The PDK used here is ASAP7 with modified .lib files: the timing, capacitance and power values were changed, while the .lef, .gds and wire RC files are unchanged. All results below are for the modified .lib, and differ from what the original PDK gives.

### config.mk
export PLATFORM = asap7
export DESIGN_NAME = pc_fetch
export DESIGN_NICKNAME = d
export VERILOG_FILES = /design/src/rtl/pc_fetch_pkg.sv /design/src/rtl/pc_fetch.sv
export SDC_FILE = /design/constraint.sdc
export NUM_CORES = 1
export LEC_CHECK = 0
export ABC_AREA = 1
export BC_NLDM_LIB_FILES = /design/modified/asap7sc7p5t_AO_RVT_FF_nldm_211120.lib /design/modified/asap7sc7p5t_INVBUF_RVT_FF_nldm_220122.lib /design/modified/asap7sc7p5t_OA_RVT_FF_nldm_211120.lib /design/modified/asap7sc7p5t_SIMPLE_RVT_FF_nldm_211120.lib /design/modified/asap7sc7p5t_SEQ_RVT_FF_nldm_220123.lib
export BUFFER_PORTS_ARGS = -buffer_cell BUFx3_ASAP7_75t_R
export CORE_AREA = 1.2 1.2 17.4 17.6
export CORNER = BC
export CTS_CLUSTER_DIAMETER = 25
export DETAILED_ROUTE_END_ITERATION = 8
export DIE_AREA = 0 0 18.6 18.8
export MAX_ROUTING_LAYER = M5
export PLACE_DENSITY = 0.65
export SYNTH_ARGS = -nofsm -noshare
export SYNTH_HDL_FRONTEND = slang
export SYNTH_SLANG_ARGS = --single-unit
### constraint.sdc
# times in ps, capacitances in fF
create_clock -name clk_i -period 280 [get_ports clk_i]
set_input_delay 28 -clock clk_i [delete_from_list [all_inputs] [get_ports clk_i]]
set_output_delay 28 -clock clk_i [all_outputs]
set_load 0.5 [all_outputs]
### src/rtl/pc_fetch_pkg.sv
// pc_fetch_pkg: shared constants and types for the fetch stage.
//   XLEN           instruction / address width
//   fetch_state_e  fetch sequencer state encoding
package pc_fetch_pkg;

  localparam int XLEN = 32;

  typedef enum logic [1:0] {
    ST_IDLE  = 2'd0,  // one settle cycle after reset release
    ST_FETCH = 2'd1,  // normal streaming
    ST_DRAIN = 2'd2   // waiting out a stale request after a redirect
  } fetch_state_e;

endpackage

### src/rtl/pc_fetch.sv
// pc_fetch: instruction fetch stage with a one-entry output slot.
//   clk_i, rst_n_i         clock, async active-low reset
//   stall_i                hazard hold (same net as IF_ID hold)
//   redirect_i/_addr_i     taken branch / jump target, flushes the stream
//   imem_req_o/_addr_o     instruction-memory request
//   imem_ack_i/_rdata_i    instruction-memory response
//   instr_o, pc_plus4_o    fetched word and its address + 4
//   valid_o, flush_o       slot live / bubble (flush_o = ~valid_o)
module pc_fetch
  import pc_fetch_pkg::*;
#(
  parameter logic [XLEN-1:0] RESET_PC = 32'h0000_0000
) (
  input  logic            clk_i,
  input  logic            rst_n_i,
  input  logic            stall_i,
  input  logic            redirect_i,
  input  logic [XLEN-1:0] redirect_addr_i,
  output logic            imem_req_o,
  output logic [XLEN-1:0] imem_addr_o,
  input  logic            imem_ack_i,
  input  logic [XLEN-1:0] imem_rdata_i,
  output logic [XLEN-1:0] instr_o,
  output logic [XLEN-1:0] pc_plus4_o,
  output logic            valid_o,
  output logic            flush_o
);

  fetch_state_e    state_q, state_d;
  logic [XLEN-1:0] pc_q, pc_d;
  logic [XLEN-1:0] instr_q, instr_d;
  logic [XLEN-1:0] pc4_q, pc4_d;
  logic            valid_q, valid_d;
  logic [XLEN-1:0] target_q, target_d;
  // A request was raised in an earlier cycle and has not been acked yet;
  // it must be held stable regardless of stall/redirect.
  logic            pend_q, pend_d;

  logic [XLEN-1:0] pc_inc;
  logic [XLEN-1:0] redir_tgt;
  logic            req;
  logic            accept;
  logic            consume;

  assign pc_inc    = pc_q + XLEN'(4);          // wraps modulo 2^32
  assign redir_tgt = redirect_addr_i & ~XLEN'(3);
  assign consume   = valid_q & ~stall_i;

  always_comb begin
    state_d  = state_q;
    pc_d     = pc_q;
    instr_d  = instr_q;
    pc4_d    = pc4_q;
    valid_d  = valid_q;
    target_d = target_q;
    req      = 1'b0;
    accept   = 1'b0;

    case (state_q)
      ST_IDLE: state_d = ST_FETCH;

      ST_FETCH: begin
        req    = pend_q | ((~valid_q | ~stall_i) & ~redirect_i);
        accept = req & imem_ack_i;
        if (redirect_i) begin
          valid_d = 1'b0;
          if (pend_q & ~imem_ack_i) begin
            // Stale request still in flight: park the target until it returns.
            target_d = redir_tgt;
            state_d  = ST_DRAIN;
          end else begin
            // Nothing in flight (or it just returned and is dropped).
            pc_d = redir_tgt;
          end
        end else if (accept) begin
          instr_d = imem_rdata_i;
          pc4_d   = pc_inc;
          valid_d = 1'b1;
          pc_d    = pc_inc;
        end else if (consume) begin
          valid_d = 1'b0;
        end
      end

      ST_DRAIN: begin
        // Old request stays up until acked; its data is thrown away.
        req = 1'b1;
        if (redirect_i) target_d = redir_tgt;
        if (imem_ack_i) begin
          pc_d    = redirect_i ? redir_tgt : target_q;
          state_d = ST_FETCH;
        end
      end

      default: state_d = ST_IDLE;
    endcase

    pend_d = req & ~imem_ack_i;
  end

  always_ff @(posedge clk_i or negedge rst_n_i) begin
    if (!rst_n_i) begin
      state_q  <= ST_IDLE;
      pc_q     <= RESET_PC;
      instr_q  <= '0;
      pc4_q    <= '0;
      valid_q  <= 1'b0;
      target_q <= RESET_PC;
      pend_q   <= 1'b0;
    end else begin
      state_q  <= state_d;
      pc_q     <= pc_d;
      instr_q  <= instr_d;
      pc4_q    <= pc4_d;
      valid_q  <= valid_d;
      target_q <= target_d;
      pend_q   <= pend_d;
    end
  end

  assign imem_req_o  = req;
  assign imem_addr_o = pc_q;
  assign instr_o     = instr_q;
  assign pc_plus4_o  = pc4_q;
  assign valid_o     = valid_q;
  assign flush_o     = ~valid_q;

endmodule

### asap7_excerpts/config.mk
# Some lines of asap7/config.mk
# A value set with ?= is a default, which the design's own settings replace.
export DONT_USE_CELLS          = *x1p*_ASAP7* *xp*_ASAP7*
export DONT_USE_CELLS          += SDF* ICG*
export PLACE_DENSITY ?= 0.60
export MIN_ROUTING_LAYER       ?= M2
export MIN_CLK_ROUTING_LAYER   ?= M4
export MAX_ROUTING_LAYER       ?= M7
### asap7_excerpts/tech.lef
# Some lines of asap7/lef/asap7_tech_1x_201209.lef
LAYER M1
  TYPE ROUTING ;
  DIRECTION VERTICAL ;
  PITCH 0.036 ;
  WIDTH 0.018 ;
END M1
LAYER M2
  TYPE ROUTING ;
  DIRECTION HORIZONTAL ;
  WIDTH 0.018 ;
  PITCH 0.045 0.036 ;
END M2
LAYER M3
  TYPE ROUTING ;
  DIRECTION VERTICAL ;
  PITCH 0.036 ;
  WIDTH 0.018 ;
END M3
LAYER M4
  TYPE ROUTING ;
  DIRECTION HORIZONTAL ;
  PITCH 0.048 ;
  WIDTH 0.024 ;
END M4
LAYER M5
  TYPE ROUTING ;
  DIRECTION VERTICAL ;
  PITCH 0.048 ;
  WIDTH 0.024 ;
END M5
LAYER M6
  TYPE ROUTING ;
  DIRECTION HORIZONTAL ;
  PITCH 0.064 ;
  WIDTH 0.032 ;
END M6
LAYER M7
  TYPE ROUTING ;
  DIRECTION VERTICAL ;
  PITCH 0.064 ;
  WIDTH 0.032 ;
  TYPE ROUTING ;
  DIRECTION VERTICAL ;
END M7
# Some lines of asap7/lef/asap7sc7p5t_28_R_1x_220121a.lef
SITE asap7sc7p5t
  CLASS CORE ;
  SIZE 0.054 BY 0.270 ;
END asap7sc7p5t
### asap7_excerpts/setRC.tcl
# Some lines of asap7/setRC.tcl
# Resistance in kohm and capacitance in fF, per um of wire. Final timing uses extracted values instead.
set_layer_rc -layer M2 -resistance 4.62311E-02 -capacitance 1.84542E-01
set_layer_rc -layer M3 -resistance 3.63251E-02 -capacitance 1.53955E-01
set_layer_rc -layer M4 -resistance 2.03083E-02 -capacitance 1.89434E-01
set_layer_rc -layer M5 -resistance 1.93005E-02 -capacitance 1.71593E-01
set_layer_rc -layer M6 -resistance 1.18619E-02 -capacitance 1.76146E-01
set_layer_rc -layer M7 -resistance 1.25311E-02 -capacitance 1.47030E-01
set_wire_rc -signal -resistance 3.23151E-02 -capacitance 1.73323E-01
set_wire_rc -clock -resistance 5.13971E-02 -capacitance 1.44549E-01
### asap7_excerpts/modified/cells.lib
/* modified .lib: these are not the original PDK's values */
/* Excerpt of the modified library that the flow read. Cells: for some kinds of gate, the type with
   the most total area after synthesis of run 1. It also covers part of the worst setup path after
   synthesis of run 1. Delay tables are given for some arcs of that path, cut to the rows and
   columns near its slews and loads. Of an arc's conditions, only those that set its delay on the
   path are kept. Further tables are examples, with their first few index points only. All files
   have the units and conditions of the first. Other cells, attributes and tables are omitted. */
/* /design/modified/asap7sc7p5t_AO_RVT_FF_nldm_211120.lib (modified) */
library (asap7sc7p5t_AO_RVT_FF_nldm_211120) {
  delay_model : table_lookup;
  capacitive_load_unit (1,ff);
  leakage_power_unit : "1pW";
  time_unit : "1ps";
  voltage_unit : "1V";
  nom_voltage : 0.77;
  lu_table_template (delay_template_7x7_x1) {
    variable_1 : input_net_transition;
    variable_2 : total_output_net_capacitance;
  }
  cell (AO21x1_ASAP7_75t_R) {
    area : 0.08748;
    leakage_power () {
      value : 100.879;
    }
    pin (Y) {
      direction : output;
      function : "(A1 * A2) + (B)";
      timing () {
        related_pin : "A1";
        timing_sense : positive_unate;
        timing_type : combinational;
        cell_rise (delay_template_7x7_x1) {
          index_1 ("5, 10, 20");
          index_2 ("0.72, 1.44");
          values ( \
            "12.7977, 15.1586", \
            "13.709, 16.0737", \
            "15.2177, 17.6257" \
          );
        }
      }
    }
    pin (A1) {
      direction : input;
      capacitance : 0.78121;
    }
    pin (A2) {
      direction : input;
      capacitance : 0.799058;
    }
    pin (B) {
      direction : input;
      capacitance : 0.799423;
    }
  }
}
/* /design/modified/asap7sc7p5t_INVBUF_RVT_FF_nldm_220122.lib (modified) */
library (asap7sc7p5t_INVBUF_RVT_FF_nldm_211120) {
  lu_table_template (delay_template_7x7_x1) {
    variable_1 : input_net_transition;
    variable_2 : total_output_net_capacitance;
  }
  cell (BUFx2_ASAP7_75t_R) {
    area : 0.0729;
    leakage_power () {
      value : 155.692;
    }
    pin (Y) {
      direction : output;
      function : "A";
      timing () {
        related_pin : "A";
        timing_sense : positive_unate;
        timing_type : combinational;
        cell_fall (delay_template_7x7_x1) {
          index_1 ("5, 10, 20");
          index_2 ("5.76, 11.52");
          values ( \
            "15.5368, 21.0904", \
            "16.825, 22.377", \
            "19.3346, 24.8528" \
          );
        }
      }
    }
    pin (A) {
      direction : input;
      capacitance : 0.605894;
    }
  }
  cell (INVx1_ASAP7_75t_R) {
    area : 0.04374;
    leakage_power () {
      value : 41.0964;
    }
    pin (Y) {
      direction : output;
      function : "!A";
      timing () {
        related_pin : "A";
        timing_sense : negative_unate;
        timing_type : combinational;
        cell_rise (delay_template_7x7_x1) {
          index_1 ("10, 20");
          index_2 ("0.72, 1.44");
          values ( \
            "6.15016, 8.15834", \
            "8.0783, 10.7458" \
          );
        }
        cell_fall (delay_template_7x7_x1) {
          index_1 ("5, 10");
          index_2 ("0.72, 1.44");
          values ( \
            "4.36501, 5.93227", \
            "5.4967, 7.38114" \
          );
        }
      }
    }
    pin (A) {
      direction : input;
      capacitance : 0.622182;
    }
  }
}
/* /design/modified/asap7sc7p5t_OA_RVT_FF_nldm_211120.lib (modified) */
library (asap7sc7p5t_OA_RVT_FF_nldm_211120) {
  lu_table_template (delay_template_7x7_x1) {
    variable_1 : input_net_transition;
    variable_2 : total_output_net_capacitance;
  }
  power_lut_template (power_template_7x7_x1) {
    variable_1 : input_transition_time;
    variable_2 : total_output_net_capacitance;
  }
  cell (OA21x2_ASAP7_75t_R) {
    area : 0.10206;
    pin (Y) {
      direction : output;
      function : "(A1 * B) + (A2 * B)";
      timing () {
        related_pin : "B";
        timing_sense : positive_unate;
        timing_type : combinational;
        when : "(A1 * !A2)";
        cell_rise (delay_template_7x7_x1) {
          index_1 ("5, 10");
          index_2 ("1.44, 2.88");
          values ( \
            "13.1387, 15.2049", \
            "13.8823, 15.9473" \
          );
        }
      }
    }
    pin (A1) {
      direction : input;
      capacitance : 0.667826;
    }
    pin (A2) {
      direction : input;
      capacitance : 0.700369;
    }
    pin (B) {
      direction : input;
      capacitance : 0.687227;
    }
  }
  cell (OAI21x1_ASAP7_75t_R) {
    area : 0.11664;
    leakage_power () {
      value : 110.805;
    }
    pin (Y) {
      direction : output;
      function : "(!A1 * !A2) + (!B)";
      internal_power () {
        related_pin : "B";
        when : "(!A1 * A2)";
        rise_power (power_template_7x7_x1) {
          index_1 ("5, 10");
          index_2 ("0.72, 1.44");
          values ( \
            "0.533514, 0.54383", \
            "0.521155, 0.527379" \
          );
        }
      }
    }
    pin (A1) {
      direction : input;
      capacitance : 1.33835;
    }
    pin (A2) {
      direction : input;
      capacitance : 1.16523;
    }
    pin (B) {
      direction : input;
      capacitance : 1.4892;
    }
  }
}
/* /design/modified/asap7sc7p5t_SIMPLE_RVT_FF_nldm_211120.lib (modified) */
library (asap7sc7p5t_SIMPLE_RVT_FF_nldm_250407) {
  lu_table_template (delay_template_7x7) {
    variable_1 : input_net_transition;
    variable_2 : total_output_net_capacitance;
  }
  power_lut_template (power_template_7x7) {
    variable_1 : input_transition_time;
    variable_2 : total_output_net_capacitance;
  }
  cell (AND2x2_ASAP7_75t_R) {
    area : 0.08748;
    cell_leakage_power : 107.84;
    leakage_power () {
      value : 107.84;
    }
    pin (Y) {
      direction : output;
      function : "(A * B)";
    }
    pin (A) {
      direction : input;
      capacitance : 0.542906;
    }
    pin (B) {
      direction : input;
      capacitance : 0.553931;
    }
  }
  cell (AND3x1_ASAP7_75t_R) {
    area : 0.08748;
    pin (Y) {
      direction : output;
      function : "(A * B * C)";
      timing () {
        related_pin : "A";
        timing_sense : positive_unate;
        timing_type : combinational;
        cell_rise (delay_template_7x7) {
          index_1 ("5, 10");
          index_2 ("0.72, 1.44, 2.88");
          values ( \
            "11.8655, 13.7939, 17.0868", \
            "12.8114, 14.7291, 18.0169" \
          );
        }
      }
    }
    pin (A) {
      direction : input;
      capacitance : 0.627189;
    }
    pin (B) {
      direction : input;
      capacitance : 0.587949;
    }
    pin (C) {
      direction : input;
      capacitance : 0.6196;
    }
  }
  cell (NAND2x1_ASAP7_75t_R) {
    area : 0.08748;
    cell_leakage_power : 165.762;
    leakage_power () {
      value : 165.762;
    }
    pin (Y) {
      direction : output;
      function : "(!A) + (!B)";
      timing () {
        related_pin : "B";
        timing_sense : negative_unate;
        timing_type : combinational;
        cell_fall (delay_template_7x7) {
          index_1 ("5, 10, 20, 40");
          index_2 ("1.44, 2.88, 5.76");
          values ( \
            "5.88258, 8.51444, 13.7069", \
            "7.1617, 9.8491, 15.0543", \
            "8.86322, 12.3032, 17.778", \
            "10.9273, 15.4775, 22.5781" \
          );
        }
      }
      internal_power () {
        related_pin : "B";
        rise_power (power_template_7x7) {
          index_1 ("5, 10, 20");
          index_2 ("0.72, 1.44, 2.88");
          values ( \
            "0.258992, 0.283162, 0.305277", \
            "0.236216, 0.257186, 0.281577", \
            "0.228164, 0.240709, 0.257539" \
          );
        }
      }
    }
    pin (A) {
      direction : input;
      capacitance : 1.1653;
    }
    pin (B) {
      direction : input;
      capacitance : 1.16699;
    }
  }
  cell (NOR2x1_ASAP7_75t_R) {
    area : 0.08748;
    cell_leakage_power : 81.6538;
    leakage_power () {
      value : 81.6538;
    }
    pin (Y) {
      direction : output;
      function : "(!A * !B)";
      timing () {
        related_pin : "A";
        timing_sense : negative_unate;
        timing_type : combinational;
        cell_rise (delay_template_7x7) {
          index_1 ("5, 10, 20");
          index_2 ("0.72, 1.44, 2.88");
          values ( \
            "9.06105, 11.5838, 16.518", \
            "10.6886, 13.2919, 18.2507", \
            "12.7854, 15.8892, 21.3993" \
          );
        }
      }
    }
    pin (A) {
      direction : input;
      capacitance : 1.14391;
    }
    pin (B) {
      direction : input;
      capacitance : 1.1594;
    }
  }
  cell (OR2x2_ASAP7_75t_R) {
    area : 0.08748;
    cell_leakage_power : 276.609;
    leakage_power () {
      value : 276.609;
    }
    pin (Y) {
      direction : output;
      function : "(A) + (B)";
      timing () {
        related_pin : "A";
        timing_sense : positive_unate;
        timing_type : combinational;
        cell_rise (delay_template_7x7) {
          index_1 ("5, 10");
          index_2 ("1.44, 2.88");
          values ( \
            "11.2841, 13.1448", \
            "12.5171, 14.3729" \
          );
        }
      }
    }
    pin (A) {
      direction : input;
      capacitance : 0.48226;
    }
    pin (B) {
      direction : input;
      capacitance : 0.480515;
    }
  }
  cell (TIEHIx1_ASAP7_75t_R) {
    area : 0.04374;
    cell_leakage_power : 1.47024;
    leakage_power () {
      value : 1.47024;
    }
    pin (H) {
      direction : output;
      function : "1";
    }
  }
  cell (XOR2x2_ASAP7_75t_R) {
    area : 0.16038;
    cell_leakage_power : 209.768;
    leakage_power () {
      value : 209.768;
    }
    pin (Y) {
      direction : output;
      function : "(A * !B) + (!A * B)";
      timing () {
        related_pin : "A";
        timing_sense : non_unate;
        timing_type : combinational;
        cell_rise (delay_template_7x7) {
          index_1 ("5, 10");
          index_2 ("1.44, 2.88, 5.76");
          values ( \
            "22.2974, 24.7928, 29.0408", \
            "23.7137, 26.2132, 30.4603" \
          );
        }
      }
    }
    pin (A) {
      direction : input;
      capacitance : 0.965951;
    }
    pin (B) {
      direction : input;
      capacitance : 1.04929;
    }
  }
}
/* /design/modified/asap7sc7p5t_SEQ_RVT_FF_nldm_220123.lib (modified) */
library (asap7sc7p5t_SEQ_RVT_FF_nldm_220123) {
  lu_table_template (delay_template_7x7) {
    variable_1 : input_net_transition;
    variable_2 : total_output_net_capacitance;
  }
  power_lut_template (passive_power_template_7x1) {
    variable_1 : input_transition_time;
  }
  cell (DFFASRHQNx1_ASAP7_75t_R) {
    area : 0.37908;
    leakage_power () {
      value : 255.499;
    }
    pin (QN) {
      direction : output;
      function : "IQN";
      timing () {
        related_pin : "CLK";
        timing_sense : non_unate;
        timing_type : rising_edge;
        cell_fall (delay_template_7x7) {
          index_1 ("5, 10, 20");
          index_2 ("2.88, 5.76");
          values ( \
            "32.2621, 38.909", \
            "33.3232, 39.9682", \
            "35.2584, 41.9037" \
          );
        }
      }
    }
    pin (CLK) {
      direction : input;
      capacitance : 0.427679;
      internal_power () {
        when : "(!D * !RESETN * !SETN * !QN)";
        rise_power (passive_power_template_7x1) {
          index_1 ("5, 10");
          values ( \
            "0.40809, 0.402185" \
          );
        }
      }
    }
    pin (D) {
      direction : input;
      capacitance : 0.529915;
    }
    pin (RESETN) {
      direction : input;
      capacitance : 0.682473;
    }
    pin (SETN) {
      direction : input;
      capacitance : 0.989791;
    }
    ff (IQN,IQNN) {
      clear : "!SETN";
      clocked_on : "CLK";
      next_state : "!D";
      preset : "!RESETN";
    }
  }
}
# results with the modified .lib
## The excerpt's cells in the synthesized netlist of run 1

Instances and area:

| cell | count | area of all instances (µm²) |
|---|---|---|
| DFFASRHQNx1 | 132 | 50.039 |
| NAND2x1 | 145 | 12.685 |
| OAI21x1 | 81 | 9.448 |
| AND2x2 | 104 | 9.098 |
| AO21x1 | 56 | 4.899 |
| INVx1 | 106 | 4.636 |
| OA21x2 | 40 | 4.082 |
| AND3x1 | 28 | 2.449 |
| XOR2x2 | 13 | 2.085 |
| BUFx2 | 24 | 1.750 |
| NOR2x1 | 7 | 0.612 |
| OR2x2 | 3 | 0.262 |
| TIEHIx1 | 1 | 0.044 |
| other types (18) | 77 | 8.063 |
| total | 817 | 110.152 |

## Slew, load and delay along the worst setup path after synthesis of run 1

OpenSTA, ideal clock, no wires.

| start of the path | value |
|---|---|
| path kind | register -> register |
| launch clock arrival | 0.0 ps |

Arc by arc:

| cell | timing arc | transitions | slew at the input (ps) | load capacitance (fF) | arc delay (ps) |
|---|---|---|---|---|---|
| DFFASRHQNx1 | CLK -> QN | rise -> fall | 0.0 | 3.17 | 31.9 |
| INVx1 | A -> Y | fall -> rise | 19.5 | 0.54 | 7.3 |
| AND2x2 | A -> Y | rise -> rise | 8.5 | 3.95 | 14.4 |
| NAND2x1 | B -> Y | rise -> fall | 11.6 | 1.75 | 8.0 |
| INVx1 | A -> Y | fall -> rise | 10.6 | 0.63 | 6.0 |
| AND3x1 | A -> Y | rise -> rise | 6.7 | 1.23 | 13.6 |
| INVx1 | A -> Y | rise -> fall | 9.0 | 1.33 | 6.8 |
| BUFx3 | A -> Y | fall -> fall | 8.3 | 7.78 | 15.4 |
| BUFx2 | A -> Y | fall -> fall | 12.8 | 9.09 | 20.7 |
| NAND2x1 | B -> Y | fall -> rise | 20.3 | 0.69 | 8.9 |
| OA21x2 | B -> Y | rise -> rise | 9.9 | 0.53 | 12.6 |

| at the end point | value |
|---|---|
| arrival time | 145.6 ps |
| required time | 270.0 ps |
| setup slack | 124.4 ps |

# results with the modified .lib
==> results of run 1 <==
[area by class of cell]
type	instances	area share
Clock buffer	20	0.03032
Clock inverter	12	0.006841
Inverter	133	0.04390
Multi-Input combinational cell	513	0.3522
Sequential cell	132	0.3504
Tap cell	120	0.02450
Tie cell	132	0.04043
Timing Repair Buffer	260	0.1514
[worst max-delay path by stage]
stage | from | to | slack [ps] | cells after the start
after CTS | state_q[1] | imem_addr_o[9] | 72 | 10
after global routing | state_q[1] | imem_addr_o[20] | 57 | 10
final | state_q[1] | imem_addr_o[20] | 70 | 10
after floorplan | state_q[0] | pc_plus4_o[14] | 124 | 10
after detailed placement | redirect_i | imem_addr_o[20] | 53 | 9
after global placement | redirect_i | imem_addr_o[12] | 54 | 9
[per-stage QoR]
| stage | hold WS (ps) | power (mW) | setup WS, ps |
|---|---|---|---|
| final | 2.100 | 4.905 | 69.82 |
| after global routing | 0.2207 | 5.056 | 57.03 |
| after CTS | 0.001311 | 4.929 | 71.62 |
| after detailed placement | 26.40 | 3.850 | 52.69 |
| after global placement | 26.12 | 3.839 | 53.62 |
| after floorplan | 16.34 | 3.127 | 124.4 |
[registers in the layout (all words and copies together), names as in the netlist]
name and count:
imem_addr_o 32, instr_o 32, pc_plus4_o 32, pend_q 1
state_q 2, target_q 32, valid_o 1
[cells in the final DEF (no fill, tap or decap), types with 3 or more instances in the layout]
master and instances:
AO21x1 56, NOR2x1 7, BUFx10 16, INVx5 3, BUFx3 173, NAND2x2 5, INVx4 3, BUFx2 85
TIEHIx1 132, AND3x1 28, XOR2x2 13, OA21x2 40, AND2x2 104, INVx3 7, AND4x1 14, NAND2x1 145
INVx2 27, OAI21x1 81, NAND3x1 3, DFFASRHQNx1 132, BUFx16f 3, OR2x2 3, OAI22x1 4, INVx1 105
[power by group]
group	switching, mW	internal (mW)
sequential	0.220	1.45
clock	0.297	0.745
combinational	0.909	1.29
total	1.43	3.48
[per-layer routing]
| layer | up-vias | routed length, um | GRT usage |
|---|---|---|---|
| M1 | 3161 | - | - |
| M2 | 4322 | 1008 | 0.2104 |
| M3 | 386 | 1119 | 0.1623 |
| M4 | 100 | 177 | 0.01715 |
| M5 | 0 | 109 | 0.02889 |
| M6 | 0 | 0 | - |
| M7 | - | 0 | - |
[cells by family after synthesis]
group | Yosys count
AO/OA/AOI/OAI | 189
XOR/XNOR | 13
buffers and inverters | 171
flip-flops | 132
other | 1
AND/OR/NAND/NOR | 311
[worst max-delay path: cells and delay by family (launching register included)]
family          cells  cell delay (ps)
simple gates        6              106
compound gates      1                7
flops               1               29
buf+inv             3               46
==> reports/results.md, run 1 <==
### Timing
• 0.5146 — Max transition margin
• 3.911 ps — clock skew
• 210.2 ps — minimum clock period after layout
• false — RSZ-0062 raised after global routing
• 0 — Hold Fails Final Rpt
• 0.7507 — period utilisation layout
• 4.758 GHz — achievable clock frequency
• 0 ps — Final TNS setup
• 0 — Final Slew Violations
• 0 — setup-violating endpoint count in the final report
• 155.3 ps — Worst Max-Slew Pin Slew

### Finish
• 29.64% — synthesis-to-layout area growth
• 1447 — fillcell total
• 0 — count of antenna diodes in the layout
• 1322 — final std cells w/o fill
• 142.8 um^2 — Final Cell Area
• 1258 — total number of nets in the final design
• 0.5459 — utilization after layout
• 50.04 um^2 — register area
• 50.29 um^2 — multi-input combinational cell area
• 0.4077 — fraction of layout instances using a drive strength above 1

### Synth
• 0.01893 — xor/xnor cell area share of the yosys netlist
• 132 — synthesis-stage register bit count
• DFFASRHQNx1 — biggest area consumer among synthesized cells
• 0.2541 — area share of and/or/nand/nor cells after synthesis
• NAND2x1 — library cell with the highest instance count after synthesis
• simple AND/OR/NAND/NOR gates — main combinational cell family by area after synthesis
• 1 — number of warning messages in the yosys log
• 31 — post-synth cell types
• 0.4543 — Yosys top cell area share
• 817 — Mapped Cells
• DFFASRHQNx1 — predominant post-synthesis flop cell
• 0 — post-synthesis share of cell area spent on full adders, half adders and majority gates
• 1.000 — proportion of synthesized flip-flops having asynchronous set or reset
• 0.1348 um^2 — Avg Synthesized Cell Area
• 0.1835 — area fraction in compound gates after synthesis
• 0.4543 — fraction of the yosys area taken by sequential cells
• DFFASRHQNx1 (45%), NAND2x1 (12%), OAI21x1 (8.6%) — top cells by area in the synthesized netlist
• 110.2 um^2 — Mapped Area
• NAND2x1 (145), DFFASRHQNx1 (132), INVx1 (106) — Post-synth top cells

### Route
• 2.415 mm — total length of routed wires
• 119 — Iter 0 DRT Violations
• 7969 — total via count after detailed routing
• 0 — DR DRC count
• 0 — ANT nets after route
• 6.028 — post-DR vias/cell
• 1.827 um — post-detailed-route wirelength per cell
• 2 — Pre-Repair DR Iteration Count

### Critical path
• 248 ps — arrival time of data at the critical path endpoint
• 10 — Worst R2R Path Depth
• 70 ps — worst reg2reg setup slack
• NAND2x1 — library cell appearing most often on the critical path
• reg -> reg — category of the critical setup timing path
• register — capturing element type of the critical path
• imem_addr_o[20] — Worst R2R End
• register — sort of element at the start of the critical path
• 318 ps — critical path required time
• state_q[1] — RR Startpoint
• INVx1, AND2x2, NAND2x1, NAND2x1, NAND2x2, NAND2x2, INVx4, NAND2x1, OAI21x1, INVx2 — chain of cells forming the critical path
• NAND2x2 — Worst path slowest cell
• 20 — peak fanout along the critical path
• 33 ps — max incr delay on CP

### Global route
• 3.812 mm — wire length of the first global-routing pass
• 7494 — via count of the first global-routing pass
• 0 — total congestion overflow
• 82 — pin count of the biggest net entering global routing
• 0.1108 — global-route total usage across every layer

### Place
• 0.5825 — final weighted congestion in routability-driven placement
• 1.817 mm — Detailed Place HPWL
• 165 — Port Buffer Count
• 1205 — placed insts
• 131.3 um^2 — area of placed instances

### Clock tree
• 17 — Num CTS Buffers
• 2 — clock buffer depth
• 50 ps — insertion delay of the later-clocked pin in the worst-skew pair
• 0 — Setup Buffers After CTS
• done — clock tree from TritonCTS
• 132 — total number of clock tree sinks
• 78 — number of hold buffers added after CTS
• 0 — number of cells upsized or downsized after cts
• 11 ps — Clock Pin Slew Worst Setup and Hold Paths
• BUFx4 — clock root cell
• 4 — H-tree depth reported by CTS

### Power and ir drop
• 119.3 nW — static leakage
• 34350 nW/um^2 — pwr/cell area
• 0.01251 V — worst vdd rail ir drop

### Worst hold path
• in -> async — class of the tightest hold or removal check

### Die
• 261.6 um^2 — core area
• 168 — IO Pins
• 60 — row count
• 18.60 um — Die X
• 0.4211 — Initial Util
• 349.7 um^2 — Die Footprint
• 18.80 um — Die H

### Outcome
• completed — run status

### Job
• 0 — Max-cap violations

Note: power is estimated with default switching activity, not from simulation.
==> inputs of run 2 (changes only) <==
PLACE_DENSITY = 0.67   (was 0.65)
clock period = 180 ps   (was 280 ps; I/O delays follow)
# results with the modified .lib
==> reports/results.md, run 2 (same netlist as run 1, synthesis figures left out) <==
### Clock tree
• 49 ps — insertion delay of the later-clocked pin in the worst-skew pair
• 4 — H-tree depth reported by CTS
• 0 — Setup Buffers After CTS
• done — clock tree from TritonCTS
• 0 — number of cells upsized or downsized after cts
• 2 — clock buffer depth
• 132 — total number of clock tree sinks
• 17 — Num CTS Buffers
• 9 ps — Clock Pin Slew Worst Setup and Hold Paths
• 154 — number of hold buffers added after CTS
• BUFx4 — clock root cell

### Route
• 0 — ANT nets after route
• 2.507 mm — total length of routed wires
• 1.179 mm — M3 WL
• 6.026 — post-DR vias/cell
• 8478 — total via count after detailed routing
• 143 — Iter 0 DRT Violations
• 201 um — routed wl M4
• 1.003 mm — routed length on M2
• 3 — Pre-Repair DR Iteration Count
• 0 — DR DRC count
• 1.782 um — post-detailed-route wirelength per cell

### Die
• 18.80 um — Die H
• 261.6 um^2 — core area
• 168 — IO Pins
• 18.60 um — Die X
• 0.4211 — Initial Util
• 60 — row count
• 349.7 um^2 — Die Footprint

### Finish
• BUFx3 — commonest non-fill, non-tap cell in the layout
• 1343 — total number of nets in the final design
• 1405 — fillcell total
• 0 — count of antenna diodes in the layout
• 0.4468 — fraction of layout instances using a drive strength above 1
• BUFx3 (182), BUFx2 (155), NAND2x1 (145) — leading cell types in the layout, fill and taps excluded
• 35.78% — synthesis-to-layout area growth

### Timing
• 3.411 ps — clock skew
• 0 — Hold Fails Final Rpt
• 171.3 ps — minimum clock period after layout
• 0 — Final Slew Violations
• 2.294 ps — minimum hold slack
• 81.11 ps — Worst Max-Slew Pin Slew
• 5.838 GHz — achievable clock frequency
• 0.9516 — period utilisation layout
• 0 ps — Final TNS setup
• false — RSZ-0062 raised after global routing
• 0 — setup-violating endpoint count in the final report
• 0.7465 — Max transition margin

### Critical path
• 218 ps — critical path required time
• 29 ps — max incr delay on CP
• register — sort of element at the start of the critical path
• 209 ps — arrival time of data at the critical path endpoint
• register — capturing element type of the critical path
• 11 — peak fanout along the critical path
• DFFASRHQNx1 — Worst path slowest cell
• reg -> reg — category of the critical setup timing path
• INVx1, AND2x2, NAND2x1, NAND2x1, NAND2x2, BUFx3, AND3x1, INVx1, OAI21x1, INVx1, NAND2x1 — chain of cells forming the critical path

### Power and ir drop
• 0.01807 V — worst vdd rail ir drop
• 51720 nW/um^2 — pwr/cell area
• 130.5 nW — static leakage

### Job
• 0 — Max-cap violations

### Place
• 0.5784 — final weighted congestion in routability-driven placement
• 1.862 mm — Detailed Place HPWL
• 165 — Port Buffer Count

### Global route
• 0.1157 — global-route total usage across every layer
• 7863 — via count of the first global-routing pass
• 31 — pin count of the biggest net entering global routing
• 3.984 mm — wire length of the first global-routing pass
• 0 — total congestion overflow

### Worst hold path
• in -> reg — class of the tightest hold or removal check

### Outcome
• completed — run status

run 2: cell types whose count changed in the layout (fill, tap and decap cells not counted), sizes merged:
cell,before,now
BUF,280,365
run 2: worst max-delay path, delay by kind of cell (launching register included):
kind | cells | cell delay, ps
and+or+nand+nor | 6 | 81
buffers and inverters | 4 | 41
AOI/OAI and AO/OA | 1 | 7
DFF | 1 | 29
run 2: path summary, 6_finish.rpt:
| kind | startpoint | end | slack [ps] | depth (start not counted) |
|---|---|---|---|---|
| setup / recovery | state_q[1] | imem_addr_o[31] | 9 | 11 |
| hold / removal | redirect_addr_i[13] | target_q[13] | 2 | 5 |
| setup reg to reg | state_q[1] | imem_addr_o[31] | 9 | 11 |
| hold reg to reg | target_q[22] | target_q[22] | 26 | 1 |
| max in group asynchronous | rst_n_i | instr_o[1] | 118 | 5 |
| min in group asynchronous | rst_n_i | target_q[1] | 8 | 4 |
run 2: power by group:
group          switching [mW]  total, mW  leakage (nW)  internal [mW]
combinational            1.43       3.52           102           2.09
clock                   0.461       1.62          8.38           1.16
sequential              0.346       2.59          20.4           2.25
run 2: final cells by class:
class                           count  area, um^2  area share
Tie cell                          132       5.774     0.03860
Timing Repair Buffer              345       28.39      0.1898
Clock buffer                       20       4.330     0.02895
Sequential cell                   132       50.04      0.3346
Tap cell                          120       3.499     0.02340
Inverter                          133       6.269     0.04192
Clock inverter                     12      0.9769    0.006531
Multi-Input combinational cell    513       50.29      0.3362
run 2: routing by layer:
| layer | track usage | share of wire | up-vias |
|---|---|---|---|
| M7 | - | 0 | - |
| M5 | 0.03110 | 0.049 | 0 |
| M2 | 0.2103 | 0.40 | 4606 |
| M3 | 0.1760 | 0.47 | 434 |
| M6 | - | 0 | 0 |
| M4 | 0.01860 | 0.080 | 107 |
| M1 | - | - | 3331 |
run 2: stage by stage:
stage,cell area (um^2),total power [mW],setup slack [ps],cells,utilization
after floorplan,115.9,4.864,24.39,948,-
after global placement,133.0,6.015,14.83,1220,0.5083
after detailed placement,133.0,6.038,11.53,1220,0.5083
after CTS,149.5,7.774,8.261,1406,0.5715
after global routing,149.6,7.976,1.740,1407,0.5718
final,149.6,7.735,8.713,1407,0.5718
